<file path="src/rtl/match_result_uart_tx.sv">
// match_result_uart_tx: UART 8N1 sender of template-match results; MATCH_TX_CHECKSUM_EN appends an XOR checksum byte
module match_result_uart_tx #(
  parameter int CLKS_PER_BIT = 434,
  parameter logic [7:0] HEADER_BYTE = 8'hA5
) (
  input  logic       clock,
  input  logic       reset,
  input  logic       valid,
  input  logic       no_match,
  input  logic [9:0] x_in,
  input  logic [8:0] y_in,
  output logic       tx,
  output logic       busy,
  output logic       send_complete
);
  localparam int BW = $clog2(CLKS_PER_BIT);
`ifdef MATCH_TX_CHECKSUM_EN
  localparam logic [2:0] LAST_BYTE = 3'd4;
`else
  localparam logic [2:0] LAST_BYTE = 3'd3;
`endif
  typedef enum logic [2:0] {IDLE, START, DATA, STOP, DONE} state_t;
  state_t state;
  logic [BW-1:0] baud;
  logic [2:0] bit_idx, byte_idx;
  logic status;
  logic [9:0] x;
  logic [8:0] y;
  logic [7:0] b1, cur_byte;
  logic bit_end;
  assign b1 = {status, 4'b0000, y[8], x[9:8]};
  assign bit_end = baud == BW'(CLKS_PER_BIT - 1);
`ifdef MATCH_TX_CHECKSUM_EN
  assign cur_byte = byte_idx == 3'd0 ? HEADER_BYTE :
                    byte_idx == 3'd1 ? b1 :
                    byte_idx == 3'd2 ? x[7:0] :
                    byte_idx == 3'd3 ? y[7:0] : HEADER_BYTE ^ b1 ^ x[7:0] ^ y[7:0];
`else
  assign cur_byte = byte_idx == 3'd0 ? HEADER_BYTE :
                    byte_idx == 3'd1 ? b1 :
                    byte_idx == 3'd2 ? x[7:0] : y[7:0];
`endif
  always_ff @(posedge clock or posedge reset) begin
    if (reset) begin
      state <= IDLE;
      baud <= '0;
      bit_idx <= '0;
      byte_idx <= '0;
      status <= 1'b0;
      x <= '0;
      y <= '0;
      tx <= 1'b1;
      busy <= 1'b0;
      send_complete <= 1'b0;
    end else begin
      send_complete <= 1'b0;
      baud <= (state == IDLE || state == DONE || bit_end) ? '0 : baud + 1'b1;
      case (state)
        IDLE: if (valid || no_match) begin
          status <= valid;
          x <= x_in;
          y <= y_in;
          byte_idx <= '0;
          busy <= 1'b1;
          tx <= 1'b0;
          state <= START;
        end
        START: if (bit_end) begin
          bit_idx <= '0;
          tx <= cur_byte[0];
          state <= DATA;
        end
        DATA: if (bit_end) begin
          bit_idx <= bit_idx + 3'd1;
          tx <= bit_idx == 3'd7 ? 1'b1 : cur_byte[bit_idx + 3'd1];
          state <= bit_idx == 3'd7 ? STOP : DATA;
        end
        STOP: if (bit_end) begin
          byte_idx <= byte_idx + 3'd1;
          tx <= byte_idx == LAST_BYTE;
          send_complete <= byte_idx == LAST_BYTE;
          state <= byte_idx == LAST_BYTE ? DONE : START;
        end
        DONE: begin
          busy <= 1'b0;
          state <= IDLE;
        end
        default: state <= IDLE;
      endcase
    end
  end
endmodule

</file>
<file path="config.mk">
export PLATFORM = asap7
export DESIGN_NAME = match_result_uart_tx
export DESIGN_NICKNAME = d
export VERILOG_FILES = /design/src/rtl/match_result_uart_tx.sv
export SDC_FILE = /design/constraint.sdc
export NUM_CORES = 1
export LEC_CHECK = 0
export BUFFER_PORTS_ARGS = -buffer_cell BUFx4_ASAP7_75t_R
export CAP_MARGIN = 20
export CORE_MARGIN = 1.5
export CORE_UTILIZATION = 45
export CORNER = BC
export CTS_CLUSTER_DIAMETER = 50
export DETAILED_ROUTE_END_ITERATION = 8
export PLACE_DENSITY = 0.65
export REMOVE_ABC_BUFFERS = 1
export SLEW_MARGIN = 20
export SYNTH_ARGS = -nofsm -noshare
export SYNTH_HDL_FRONTEND = slang
export SYNTH_SLANG_ARGS = --single-unit
</file>
<file path="constraint.sdc">
# times in ps, capacitances in fF
create_clock -name clock -period 360 [get_ports clock]
set_input_delay 54 -clock clock [delete_from_list [all_inputs] [get_ports clock]]
set_output_delay 54 -clock clock [all_outputs]
set_load 3 [all_outputs]
</file>
<file path="asap7_excerpts/config.mk">
# From asap7/config.mk (excerpt)
# A value set with ?= is a default, which the design's own settings replace.
export DONT_USE_CELLS          = *x1p*_ASAP7* *xp*_ASAP7*
export DONT_USE_CELLS          += SDF* ICG*
export IO_PLACER_H             ?= M4
export IO_PLACER_V             ?= M5
export PLACE_DENSITY ?= 0.60
export MIN_ROUTING_LAYER       ?= M2
export MIN_CLK_ROUTING_LAYER   ?= M4
export MAX_ROUTING_LAYER       ?= M7
</file>
<file path="asap7_excerpts/tech.lef">
# From asap7/lef/asap7_tech_1x_201209.lef (excerpt)
LAYER M1
  TYPE ROUTING ;
  DIRECTION VERTICAL ;
  PITCH 0.036 ;
  WIDTH 0.018 ;
END M1
LAYER M2
  TYPE ROUTING ;
  DIRECTION HORIZONTAL ;
  WIDTH 0.018 ;
  PITCH 0.045 0.036 ;
END M2
LAYER M3
  TYPE ROUTING ;
  DIRECTION VERTICAL ;
  PITCH 0.036 ;
  WIDTH 0.018 ;
END M3
LAYER M4
  TYPE ROUTING ;
  DIRECTION HORIZONTAL ;
  PITCH 0.048 ;
  WIDTH 0.024 ;
END M4
LAYER M5
  TYPE ROUTING ;
  DIRECTION VERTICAL ;
  PITCH 0.048 ;
  WIDTH 0.024 ;
END M5
LAYER M6
  TYPE ROUTING ;
  DIRECTION HORIZONTAL ;
  PITCH 0.064 ;
  WIDTH 0.032 ;
END M6
LAYER M7
  TYPE ROUTING ;
  DIRECTION VERTICAL ;
  PITCH 0.064 ;
  WIDTH 0.032 ;
  TYPE ROUTING ;
  DIRECTION VERTICAL ;
END M7
# From asap7/lef/asap7sc7p5t_28_R_1x_220121a.lef (excerpt)
SITE asap7sc7p5t
  CLASS CORE ;
  SIZE 0.054 BY 0.270 ;
END asap7sc7p5t
</file>
<file path="asap7_excerpts/setRC.tcl">
# From asap7/setRC.tcl (excerpt)
# kohm/um and fF/um, for estimates until the routed wires are extracted.
set_layer_rc -layer M2 -resistance 4.62311E-02 -capacitance 1.84542E-01
set_layer_rc -layer M3 -resistance 3.63251E-02 -capacitance 1.53955E-01
set_layer_rc -layer M4 -resistance 2.03083E-02 -capacitance 1.89434E-01
set_layer_rc -layer M5 -resistance 1.93005E-02 -capacitance 1.71593E-01
set_layer_rc -layer M6 -resistance 1.18619E-02 -capacitance 1.76146E-01
set_layer_rc -layer M7 -resistance 1.25311E-02 -capacitance 1.47030E-01
set_wire_rc -signal -resistance 3.23151E-02 -capacitance 1.73323E-01
set_wire_rc -clock -resistance 5.13971E-02 -capacitance 1.44549E-01
</file>
<file path="asap7_excerpts/cells.lib">
/* Parts of the Liberty data used for synthesis and timing (excerpt, values as in the source).
   Cells: for some kinds of gate, the type with the most total area after synthesis (run 1). It also
   covers part of the worst setup path after layout (run 1). Delay tables are given for some arcs of
   that path. Where several tables fit an arc's edges, the slowest sets its delay; tables that set
   no delay on this path are left out. All files have the units and conditions of the first. Other
   cells, attributes and tables are omitted. */
/* asap7/lib/NLDM/asap7sc7p5t_AO_RVT_FF_nldm_211120.lib.gz */
library (asap7sc7p5t_AO_RVT_FF_nldm_211120) {
  delay_model : table_lookup;
  capacitive_load_unit (1,ff);
  leakage_power_unit : "1pW";
  time_unit : "1ps";
  voltage_unit : "1V";
  nom_temperature : 0;
  nom_voltage : 0.77;
  operating_conditions (PVT_0P77V_0C) {
    process : 1;
    temperature : 0;
    voltage : 0.77;
  }
  lu_table_template (delay_template_7x7_x1) {
    variable_1 : input_net_transition;
    variable_2 : total_output_net_capacitance;
  }
  cell (AO32x1_ASAP7_75t_R) {
    area : 0.11664;
    pin (Y) {
      direction : output;
      function : "(A1 * A2 * A3) + (B1 * B2)";
      max_capacitance : 46.08;
      timing () {
        related_pin : "B1";
        timing_sense : positive_unate;
        timing_type : combinational;
        when : "(A1 * A2 * !A3 * B2)";
        cell_fall (delay_template_7x7_x1) {
          index_1 ("5, 10, 20, 40, 80, 160, 320");
          index_2 ("0.72, 1.44, 2.88, 5.76, 11.52, 23.04, 46.08");
          values ( \
            "20.4311, 22.8672, 26.9813, 34.2047, 47.7823, 74.5091, 127.778", \
            "21.7358, 24.1981, 28.2935, 35.5309, 49.246, 76.0279, 129.189", \
            "24.8288, 27.2882, 31.3918, 38.6224, 52.2171, 78.9427, 132.216", \
            "30.4874, 32.9445, 36.994, 44.3208, 57.8847, 84.6183, 137.905", \
            "38.0881, 40.7153, 44.9791, 52.3462, 66.1005, 92.9398, 146.157", \
            "49.0843, 51.9685, 56.4631, 63.9756, 77.723, 104.491, 158.068", \
            "64.5204, 67.8413, 72.8193, 80.6986, 94.5604, 121.354, 174.719" \
          );
        }
      }
    }
    pin (A1) {
      direction : input;
      capacitance : 0.555933;
    }
    pin (A2) {
      direction : input;
      capacitance : 0.469737;
    }
    pin (A3) {
      direction : input;
      capacitance : 0.517448;
    }
    pin (B1) {
      direction : input;
      capacitance : 0.485909;
    }
    pin (B2) {
      direction : input;
      capacitance : 0.443089;
    }
  }
}
/* asap7/lib/NLDM/asap7sc7p5t_INVBUF_RVT_FF_nldm_220122.lib.gz */
library (asap7sc7p5t_INVBUF_RVT_FF_nldm_211120) {
  lu_table_template (delay_template_7x7_x1) {
    variable_1 : input_net_transition;
    variable_2 : total_output_net_capacitance;
  }
  cell (INVx1_ASAP7_75t_R) {
    area : 0.04374;
    leakage_power () {
      value : 32.6162;
    }
    pin (Y) {
      direction : output;
      function : "!A";
      max_capacitance : 46.08;
      timing () {
        related_pin : "A";
        timing_sense : negative_unate;
        timing_type : combinational;
        cell_rise (delay_template_7x7_x1) {
          index_1 ("5, 10, 20, 40, 80, 160, 320");
          index_2 ("0.72, 1.44, 2.88, 5.76, 11.52, 23.04, 46.08");
          values ( \
            "5.14806, 7.10554, 10.9386, 18.4988, 33.611, 63.8098, 124.057", \
            "6.61307, 8.77241, 12.5882, 20.1878, 35.2695, 65.3812, 125.717", \
            "8.68634, 11.5546, 16.0743, 23.6779, 38.7117, 68.7532, 129.057", \
            "11.5826, 15.3862, 21.4407, 30.6086, 45.8807, 76.0423, 136.01", \
            "15.5679, 20.7902, 28.861, 41.2033, 59.6935, 89.9615, 149.886", \
            "21.3729, 28.3053, 39.0587, 55.8996, 80.5968, 117.616, 178.899", \
            "30.1036, 39.2435, 53.6985, 75.924, 109.691, 159.007, 233.942" \
          );
        }
      }
    }
    pin (A) {
      direction : input;
      capacitance : 0.683716;
    }
  }
}
/* asap7/lib/NLDM/asap7sc7p5t_OA_RVT_FF_nldm_211120.lib.gz */
library (asap7sc7p5t_OA_RVT_FF_nldm_211120) {
  cell (OA21x2_ASAP7_75t_R) {
    area : 0.10206;
    leakage_power () {
      value : 118.393;
    }
    pin (Y) {
      direction : output;
      function : "(A1 * B) + (A2 * B)";
      max_capacitance : 92.16;
    }
    pin (A1) {
      direction : input;
      capacitance : 0.618357;
    }
    pin (A2) {
      direction : input;
      capacitance : 0.64849;
    }
    pin (B) {
      direction : input;
      capacitance : 0.636321;
    }
  }
}
/* asap7/lib/NLDM/asap7sc7p5t_SIMPLE_RVT_FF_nldm_211120.lib.gz */
library (asap7sc7p5t_SIMPLE_RVT_FF_nldm_250407) {
  cell (NAND2x1_ASAP7_75t_R) {
    area : 0.08748;
    cell_leakage_power : 73.0228;
    leakage_power () {
      value : 73.0228;
    }
    pin (Y) {
      direction : output;
      function : "(!A) + (!B)";
      max_capacitance : 46.08;
    }
    pin (A) {
      direction : input;
      capacitance : 1.07898;
    }
    pin (B) {
      direction : input;
      capacitance : 1.08055;
    }
  }
}
/* asap7/lib/NLDM/asap7sc7p5t_SEQ_RVT_FF_nldm_220123.lib */
library (asap7sc7p5t_SEQ_RVT_FF_nldm_220123) {
  lu_table_template (delay_template_7x7) {
    variable_1 : input_net_transition;
    variable_2 : total_output_net_capacitance;
  }
  cell (DFFASRHQNx1_ASAP7_75t_R) {
    area : 0.37908;
    leakage_power () {
      value : 190.671;
    }
    pin (QN) {
      direction : output;
      function : "IQN";
      max_capacitance : 46.08;
      timing () {
        related_pin : "CLK";
        timing_sense : non_unate;
        timing_type : rising_edge;
        cell_rise (delay_template_7x7) {
          index_1 ("5, 10, 20, 40, 80, 160, 320");
          index_2 ("0.72, 1.44, 2.88, 5.76, 11.52, 23.04, 46.08");
          values ( \
            "36.9439, 40.4758, 46.3054, 55.9834, 72.4464, 103.23, 163.707", \
            "38.459, 42.001, 47.8334, 57.5094, 74.0094, 104.727, 165.441", \
            "41.1668, 44.7092, 50.5411, 60.2201, 76.7139, 107.432, 168.159", \
            "45.1073, 48.6359, 54.4694, 64.1477, 80.6348, 111.372, 172.001", \
            "50.24, 53.786, 59.6159, 69.2883, 85.7843, 116.456, 177.253", \
            "56.9003, 60.432, 66.263, 75.9417, 92.3965, 123.158, 183.723", \
            "64.9872, 68.507, 74.3301, 83.9773, 100.474, 131.281, 191.669" \
          );
        }
      }
    }
    pin (CLK) {
      direction : input;
      capacitance : 0.503152;
    }
    pin (D) {
      direction : input;
      capacitance : 0.623429;
    }
    pin (RESETN) {
      direction : input;
      capacitance : 0.802909;
    }
    pin (SETN) {
      direction : input;
      capacitance : 1.16446;
    }
    ff (IQN,IQNN) {
      clear : "!SETN";
      clocked_on : "CLK";
      next_state : "!D";
      preset : "!RESETN";
    }
  }
}
</file>
== Word level (Yosys, flattened, before mapping) ==
Cells that the tools add are included.

* Input port bits: 23
* Logic and storage cells: 71
* Bits in registers: 41
* Output and inout port bits: 3

* Magnitude comparators: 1
* Eq/ne operators: 13
* Mux-type cells: 29
* Add/subtract/negate cells: 3
* Reductions and logical operators: 15

{| class="wikitable"
|+ Operators by type and width
! kind !! number
|-
| 2-to-1 mux 3 bit || 9
|-
| 2-to-1 mux 8 bit || 3
|-
| equality test 3 x 2 -> 1 bit (second input constant) || 4
|-
| one-hot mux 3 bit (2 select lines) || 2
|-
| one-hot mux 3 bit (4 select lines) || 1
|-
| 2-to-1 mux 1 bit || 10
|-
| adder 9 x 1 -> 9 bit (second input constant) || 1
|-
| equality test 9 bit (second input constant) || 1
|-
| 2-to-1 mux 9 bit || 1
|-
| adder 3 x 1 -> 3 bit (second input constant) || 2
|-
| equality test 3 x 1 -> 1 bit (second input constant) || 2
|-
| equality test 3 bit (second input constant) || 2
|-
| zero test 3 bit || 2
|-
| inequality test 2 bit (second input constant) || 3
|-
| AND reduction 3 bit || 2
|-
| nonzero test 2 bit || 3
|-
| AND reduction 5 bit || 1
|-
| less-than comparator 3 x 4 -> 1 bit (second input constant) || 1
|-
| one-hot mux 1 bit (4 select lines) || 1
|-
| AND reduction 2 bit || 2
|-
| AND reduction 4 bit || 1
|-
| nonzero test 4 bit || 1
|-
| binary-select mux 1 bit (select 3 bit) || 1
|-
| logical OR 1 bit || 3
|-
| other kinds (2) || 2
|}

== Longest topological paths before layout ==
Gate-level depths: netlist (run 1).

* Word-level depth: 9
* Mapped depth: 7
* Mapped depth without buffers: 6

== Worst setup path after synthesis (run 1) ==
Ideal clock, no wire load.

* Path kind: flip-flop to flip-flop
* Start: reg baud[0]
* End: reg baud[8]
* Setup time: 14.6 ps
* Path slack: 161.0 ps
* Required time: 345.4 ps
* Path buffers: 0
* Arrival time: 184.4 ps
* Cell stages (with the launch flop): 7
* Clock period less this slack: 199.0 ps
* Cell sequence: DFFASRHQNx1 OR3x2 OR2x2 OR3x2 OR3x2 XNOR2x1 AND2x4

* Word-level cells in the longest chain between the ends: 3
* Elaborated cells on any way between the ends: 4
* Those cells by class: add/sub (1); eq/ne (1); mux (1); reduce/logical (1)

{| class="wikitable"
|+ Ends and longest elaborated chain
! element !! line !! source
|-
| from (decl) || 24 || <nowiki>logic [BW-1:0] baud;</nowiki>
|-
| from (signal assigned) || 57 || <nowiki>baud <= (state == IDLE || state == DONE || bit_end) ? '0 : baud + 1'b1;</nowiki>
|-
| branches (longest 2 deep; another with adder 9 x 1 -> 9 bit) || - ||
|-
| 2-to-1 mux 9 bit (*) || 57 ||
|}

Every way passes the cells marked *.
A chain may end at the register's enable or synchronous reset.

== Final worst setup path (run 1) ==
* Start: reg state[2]
* End: reg byte_idx[1]

* Word-level cells in the longest chain between the ends: 3
* Elaborated cells on any way between the ends: 7
* Those cells by class: eq/ne (3); mux (1); reduce/logical (3)

{| class="wikitable"
|+ Ends and longest elaborated chain
! element !! line !! source
|-
| from (decl) || 23 || <nowiki>state_t state;</nowiki>
|-
| from (signal assigned) || 76 || <nowiki>state <= bit_idx == 3'd7 ? STOP : DATA;</nowiki>
|-
| from (signal assigned) || 82 || <nowiki>state <= byte_idx == LAST_BYTE ? DONE : START;</nowiki>
|-
| equality test 3 x 2 -> 1 bit or zero test 3 bit (tied branches) || 58 || <nowiki>case (state)</nowiki>
|-
| inequality test 2 bit (no source line) (tied with other cells) || - ||
|-
| AND reduction 3 bit (no source line) || - ||
|-
| to (signal assigned) || 79 || <nowiki>byte_idx <= byte_idx + 3'd1;</nowiki>
|-
| to (decl) || 25 || <nowiki>logic [2:0] bit_idx, byte_idx;</nowiki>
|}

Several ways; a longest one is shown, not always the timed one.

== Cells and area after synthesis (run 1), for the excerpt's cell types ==
{| class="wikitable"
|+ Cells by type
! cell type !! number !! total area (µm²)
|-
| DFFASRHQNx1 || 41 || 15.542
|-
| NAND2x1 || 29 || 2.537
|-
| OA21x2 || 23 || 2.347
|-
| INVx1 || 31 || 1.356
|-
| AO32x1 || 4 || 0.467
|-
| types not in the excerpt (28) || 122 || 12.772
|-
| total || 250 || 35.021
|}

== Cell delays on the worst setup path of the routed design (run 1) ==
With extracted wires. A load is pins plus wire; the timer also models wire resistance, so a delay can differ from the table's value at that load.

* Path kind: flip-flop to flip-flop
* Launch clock arrival: 39.1 ps

{| class="wikitable"
|+ Arc by arc
! cell type !! timing arc !! edges !! input wire delay (ps) !! input slew (ps) !! load capacitance (fF) !! cell delay (ps) !! output arrival (ps)
|-
| DFFASRHQNx1 || CLK->QN || rise->rise || 0.0 || 26.6 || 7.14 || 65.2 || 104.3
|-
| INVx1 || A->Y || rise->fall || 0.7 || 53.2 || 2.31 || 17.9 || 122.8
|-
| OR4x1 || A->Y || fall->fall || 0.1 || 23.3 || 1.06 || 27.6 || 150.5
|-
| BUFx3 || A->Y || fall->fall || 0.1 || 11.8 || 36.83 || 31.9 || 182.5
|-
| INVx1 || A->Y || fall->rise || 5.1 || 75.7 || 2.89 || 28.0 || 215.7
|-
| AOI21x1 || B->Y || rise->fall || 0.2 || 34.8 || 2.23 || 14.6 || 230.5
|-
| AO21x1 || B->Y || fall->fall || 0.2 || 19.2 || 0.60 || 17.6 || 248.3
|-
| AO32x1 || B1->Y || fall->fall || 0.1 || 8.1 || 0.84 || 21.6 || 270.0
|}

* Arrival time: 270.1 ps
* Required time: 396.2 ps
* Path slack: 126.0 ps

==> impl_metrics.csv, run 1 <==
group,metric,value,unit
route,route.layer.m2.wl,266,µm
timing,finalCritPeriodShare,65.0,%
pwr,swShare,27.9,%
pwr,design_power_total,252,µW
grt,grt_pass1_wl,1040,µm
finish,postLayoutCellArea,41.0,µm²
place,post_dp_cell_area,40.4,µm²
synthesis,postSynthRegisterBits,41,
finish,insertedDiodeCount,0,
finish,fin_util,53.9,%
clocking,post_cts_setup_buffer_count,0,
synthesis,synth_most_common_cell,"DFFASRHQNx1_ASAP7_75t_R",
route,antenna_violating_nets_post_route,0,
clocking,h-tree-depth,2,
place,dp_hpwl,468,µm
clocking,clk_pin_slew,27,ps
floorplanning,num_io_pins,26,
pwr,power_report.internal_total,182,µW
finish,fin_cells,375,
route,routed-wl-m4,44,µm
clocking,cts_max_path_bufs,2,
clocking,insertion_delay,39,ps
route,vias_per_cell,6.51,
floorplanning,row_count,32,
timing,post-route-worst-setup-slack,126,ps
grt,grt_pass1_vias,2185,
pwr,part_of_the_power_in_registers,52.4,%
hold_path,hold_path.class,"in2reg",
synthesis,postSynthAreaPerCell,0.140,µm²
pwr,power-per-cell-area,6140,mW/mm²
timing,max_slew.worst_pin.slew,121,ps
setup_path,setup.worst_path.start_class,"flip-flop",
finish,area_growth_syn_to_layout,17.2,%
timing,grt_setup_unrepaired,"no",
timing,setup_tns,0,ps
timing,worst_slew_margin_relative_to_its_limit,62.0,%
finish,nets,335,
timing,final_period_minus_worst_setup_slack,234,ps
synthesis,syn_inst,250,
route,m3_wl_post_dr,296,µm
setup_path,criticalPathCategory,"reg2reg",
place,pre_cts_ws,119,ps
synthesis,synth_top_area_share,44.4,%
route,via_count,2442,
setup_path,worst_path_arrival,270,ps
timing,final-setup-viol-count,0,
clocking,post_cts_resized,0,
timing,final_max_slew_viol_count,0,
pwr,peakVddDrop,1.82,mV
pwr,comb_power_share,11.7,%
route,detailedRoute.firstPassIterationCount,4,
clocking,root_buffer,"BUFx2_ASAP7_75t_R",
route,post_drt_wl_per_cell,1.69,µm
synthesis,yosysTopAreaCell,"DFFASRHQNx1_ASAP7_75t_R",
grt,global_route_total_overflow,0,
clocking,clock_sink_count,41,
timing,fmax,4270,MHz
synthesis,yosysWarnings,1,
grt,grt_usage,5.72,%
synthesis,yosysSeqAreaShare,44.4,%
place,port_buffers,25,
synthesis,synth-async-reset-ratio,100,%
floorplanning,die-area,140,µm²
setup_path,cp_data_required_time,396,ps
synthesis,most_used_flip_flop_cell_after_synthesis,"DFFASRHQNx1_ASAP7_75t_R",
clocking,postCtsHoldBufs,0,
pwr,power_switching,70.4,µW
grt,largest_net_degree_at_the_start_of_global_routing,39,
outcome,status,"finished clean",
clocking,clock_tree_from_tritoncts,"done",
floorplanning,initial_utilization,46.1,%
place,place.detailed.instances,369,
synthesis,synth.cells.most_frequent,"41 x DFFASRHQNx1_ASAP7_75t_R, 31 x INVx1_ASAP7_75t_R, 29 x NAND2x1_ASAP7_75t_R",
place,weighted_congestion_reported_at_the_end_of_routability_driven_placement,0.545,
setup_path,worst_path_fanout_max,38,
timing,hold_violations,0,
floorplanning,fp.coreArea,76.0,µm²
timing,finalClockSkew,3.54,ps
floorplanning,fp.dieW,11.8,µm
pwr,power.static_leakage,21.6,nW
route,route.final.wire_length,633,µm
finish,drive_gt1_share,29.3,%
synthesis,post_synth_instance_area,35.0,µm²
timing,whs,30.4,ps
setup_path,timing.critical_path.to_type,"flip-flop",
synthesis,netlist_top_cells_area,"DFFASRHQNx1_ASAP7_75t_R 44%, NAND2x1_ASAP7_75t_R 7.2%, OA21x2_ASAP7_75t_R 6.7%, INVx1_ASAP7_75t_R 3.9%, AND3x1_ASAP7_75t_R 3.7%",
pwr,clockPowerShare,35.9,%
clocking,tritoncts.num_buffers,5,
route,drt_iter0_drc,67,
flow_run,drv_cap,0,
floorplanning,chipHeight,11.8,µm
synthesis,synth.distinct_cells,33,
route,detail_route.drc_violations,0,
-- flip-flops by register name (all words and copies together), names as in the netlist --
signal,flops
byte_idx,3
state,3
status,1
y,9
tx,1
busy,1
send_complete,1
bit_idx,3
baud,9
x,10
-- critical path, cell delays in order (launching register included) --
cell and delay [ps]:
DFFASRHQNx1_ASAP7_75t_R 65, INVx1_ASAP7_75t_R 18, OR4x1_ASAP7_75t_R 28, BUFx3_ASAP7_75t_R 32, INVx1_ASAP7_75t_R 28, AOI21x1_ASAP7_75t_R 15
AO21x1_ASAP7_75t_R 18, AO32x1_ASAP7_75t_R 22
-- layer usage --
layer  vias to the layer above  part of all wire [%]  global-route usage [%]
M6                           0                     0                       0
M5                           0                   3.9                    1.88
M2                        1369                    42                    14.1
M1                         940                     -                       -
M3                         114                    47                    10.5
M4                          19                   7.0                    1.68
M7                           -                     0                       0
-- cell usage in the layout, fill, tap and decap left out, drive strengths merged, types with 11 or more instances in the layout --
cell / synthesis / final
AO21: 14 / 14
NAND2: 29 / 29
AND3: 15 / 15
INV: 31 / 31
AND2: 11 / 11
OA21: 23 / 23
BUF: 12 / 33
TIEHI: 1 / 41
DFFASRHQN: 41 / 41
OR3: 14 / 14
-- area by class of cell --
cell class	instances	area, µm²
clock buffers	6	0.598
fillers	433	35.0
inverters	31	1.36
multi-input cells	165	17.1
flip-flops and latches	41	15.5
well taps	64	1.87
tie cells	41	1.79
repair buffers	27	2.73
-- cells by family (layout without fill, tap and decap cells) --
logic type | after synthesis | count (layout) | synth area share (%)
other | 1 | 41 | 0.125
AND/OR/NAND/NOR | 93 | 93 | 24.3
buffers and inverters | 43 | 64 | 6.54
flip-flops | 41 | 41 | 44.4
AO/OA/AOI/OAI | 70 | 70 | 23.7
XOR/XNOR | 2 | 2 | 0.958
-- power by group through the flow --
stage               clock (mW)  combinational (mW)  sequential [mW]
CTS                     0.0923              0.0296            0.132
floorplan                    0              0.0189            0.136
finish                  0.0905              0.0295            0.132
global route            0.0963              0.0312            0.132
global placement             0              0.0293            0.136
detailed placement           0              0.0295            0.136
-- worst paths after layout --
check                         start          end  slack, ps  cells past startpoint
max in group asynchronous     reset   bit_idx[1]        247                      3
setup reg to reg           state[2]  byte_idx[1]        126                      7
setup / recovery           state[2]  byte_idx[1]        126                      7
hold / removal                valid       status         30                      2
hold reg to reg                x[8]         x[8]         48                      2
min in group asynchronous     reset      baud[6]         43                      2
Power figures use the tool's default switching activity.
==> run 2, diff against run 1 <==
Clock period 360 ps to 230 ps, I/O delays scaled along.
==> impl_metrics.csv, run 2 (synthesis gave the netlist of run 1 again) <==
group,metric,value,unit
place,weighted_congestion_reported_at_the_end_of_routability_driven_placement,0.566,
setup_path,worst_path_arrival,233,ps
clocking,root_buffer,"BUFx2_ASAP7_75t_R",
timing,final_max_slew_viol_count,0,
clocking,clk_pin_slew,26,ps
finish,insertedDiodeCount,0,
pwr,power.static_leakage,22.8,nW
outcome,status,"finished clean",
setup_path,criticalPathCategory,"reg2reg",
timing,hold_violations,0,
setup_path,cp_data_required_time,257,ps
place,port_buffers,25,
setup_path,worst_path_fanout_max,28,
floorplanning,chipHeight,11.8,µm
finish,registers_with_the_most_flip_flops,"x x10, baud x9, y x9",
place,post_dp_cell_area,41.1,µm²
hold_path,worstHoldStart,"x_in[4]",
timing,finalCritPeriodShare,89.7,%
grt,global_route_total_overflow,0,
route,antenna_violating_nets_post_route,0,
grt,largest_net_degree_at_the_start_of_global_routing,42,
setup_path,setup.worst_path.start_class,"flip-flop",
floorplanning,die-area,140,µm²
timing,final_period_minus_worst_setup_slack,206,ps
floorplanning,row_count,32,
clocking,clock_sink_count,41,
clocking,post_cts_resized,0,
finish,top_register,"x",
pwr,power-per-cell-area,9350,mW/mm²
hold_path,hold_path.class,"in2reg",
finish,nets,343,
finish,commonest_cells_after_routing_fill_and_taps_aside,"41 x DFFASRHQNx1_ASAP7_75t_R, 41 x TIEHIx1_ASAP7_75t_R, 31 x INVx1_ASAP7_75t_R, 29 x NAND2x1_ASAP7_75t_R, 25 x BUFx4_ASAP7_75t_R",
clocking,clock_tree_from_tritoncts,"done",
grt,grt_pass1_vias,2230,
flow_run,drv_cap,0,
timing,max_slew.worst_pin.slew,95.5,ps
timing,whs,11.8,ps
route,detail_route.drc_violations,0,
finish,postLayoutCellArea,41.7,µm²
finish,largest_reg_flops,10,
timing,fmax,4850,MHz
finish,area_growth_syn_to_layout,19.2,%
timing,grt_setup_unrepaired,"no",
grt,grt_pass1_wl,1040,µm
floorplanning,num_io_pins,26,
clocking,h-tree-depth,2,
clocking,tritoncts.num_buffers,5,
route,route.final.wire_length,628,µm
floorplanning,fp.dieW,11.8,µm
route,via_count,2479,
clocking,cts_max_path_bufs,2,
floorplanning,initial_utilization,46.1,%
setup_path,r2r-start,"state[2]",
grt,grt_usage,5.68,%
timing,final-setup-viol-count,0,
setup_path,critical_path.startpoint,"state[2]",
finish,final.fill_count,428,
setup_path,timing.critical_path.to_type,"flip-flop",
route,vias_per_cell,6.46,
floorplanning,fp.coreArea,76.0,µm²
timing,finalClockSkew,3.08,ps
route,drt_iter0_drc,100,
place,dp_hpwl,477,µm
clocking,postCtsHoldBufs,0,
clocking,post_cts_setup_buffer_count,0,
route,post_drt_wl_per_cell,1.64,µm
route,detailedRoute.firstPassIterationCount,2,
clocking,insertion_delay,39,ps
pwr,peakVddDrop,2.21,mV
finish,drive_gt1_share,31.3,%
timing,worst_slew_margin_relative_to_its_limit,70.1,%
run 2: cell count changes in the layout (fill, tap and decap cells not counted):
cell                previous run  this run
BUFx8_ASAP7_75t_R              0         1
BUFx12_ASAP7_75t_R             1         0
BUFx2_ASAP7_75t_R              5         6
BUFx3_ASAP7_75t_R              2        10
run 2: through the flow:
| stage | setup TNS (ps) | setup slack (ps) | utilization (%) | power [mW] | std cells |
|---|---|---|---|---|---|
| floorplan | -204 | -41.2 | - | 0.242 | 278 |
| global placement | 0 | 31.9 | 54.1 | 0.259 | 377 |
| detailed placement | 0 | 30.9 | 54.1 | 0.259 | 377 |
| CTS | 0 | 26.7 | 54.9 | 0.393 | 384 |
| global route | 0 | 18.6 | 54.9 | 0.403 | 384 |
| finish | 0 | 23.7 | 54.9 | 0.390 | 384 |
run 2: area by class of cell:
class                           count  area [µm²]  share of cell area (%)
Sequential cell                    41        15.5                    37.2
Tap cell                           64        1.87                    4.47
Tie cell                           41        1.79                    4.30
Timing Repair Buffer               35        3.43                    8.21
Clock buffer                        7       0.612                    1.47
Multi-Input combinational cell    165        17.1                    41.1
Inverter                           31        1.36                    3.25
run 2: worst max-delay path, cell delays in order, from the launching register on:
cell and delay [ps]:
DFFASRHQNx1_ASAP7_75t_R 65, INVx1_ASAP7_75t_R 18, OR4x1_ASAP7_75t_R 32, BUFx3_ASAP7_75t_R 30
NAND2x1_ASAP7_75t_R 17, OA21x2_ASAP7_75t_R 17
run 2: final timing paths:
kind                       slack (ps)       to  cells past startpoint
max in group asynchronous         155       tx                      3
min in group asynchronous          25  baud[3]                      3
setup reg to reg                   24     x[6]                      5
hold reg to reg                    49     x[0]                      2
setup / recovery                   24     x[6]                      5
hold / removal                     12     x[4]                      2
run 2: per-layer routing:
metal | up-vias | track usage [%] | wire length (µm)
M7 | - | 0 | 0
M6 | 0 | 0 | 0
M5 | 0 | 1.91 | 23
M4 | 16 | 1.74 | 54
M3 | 145 | 10.5 | 287
M2 | 1361 | 13.8 | 262
M1 | 957 | - | -
run 2: power breakdown:
group	leakage (nW)	internal, mW	total [mW]	switching [mW]
Combinational	17.7	0.0257	0.0460	0.0202
Sequential	4.68	0.200	0.207	0.00730
Clock	0.413	0.0545	0.137	0.0830
Total	22.8	0.280	0.390	0.111
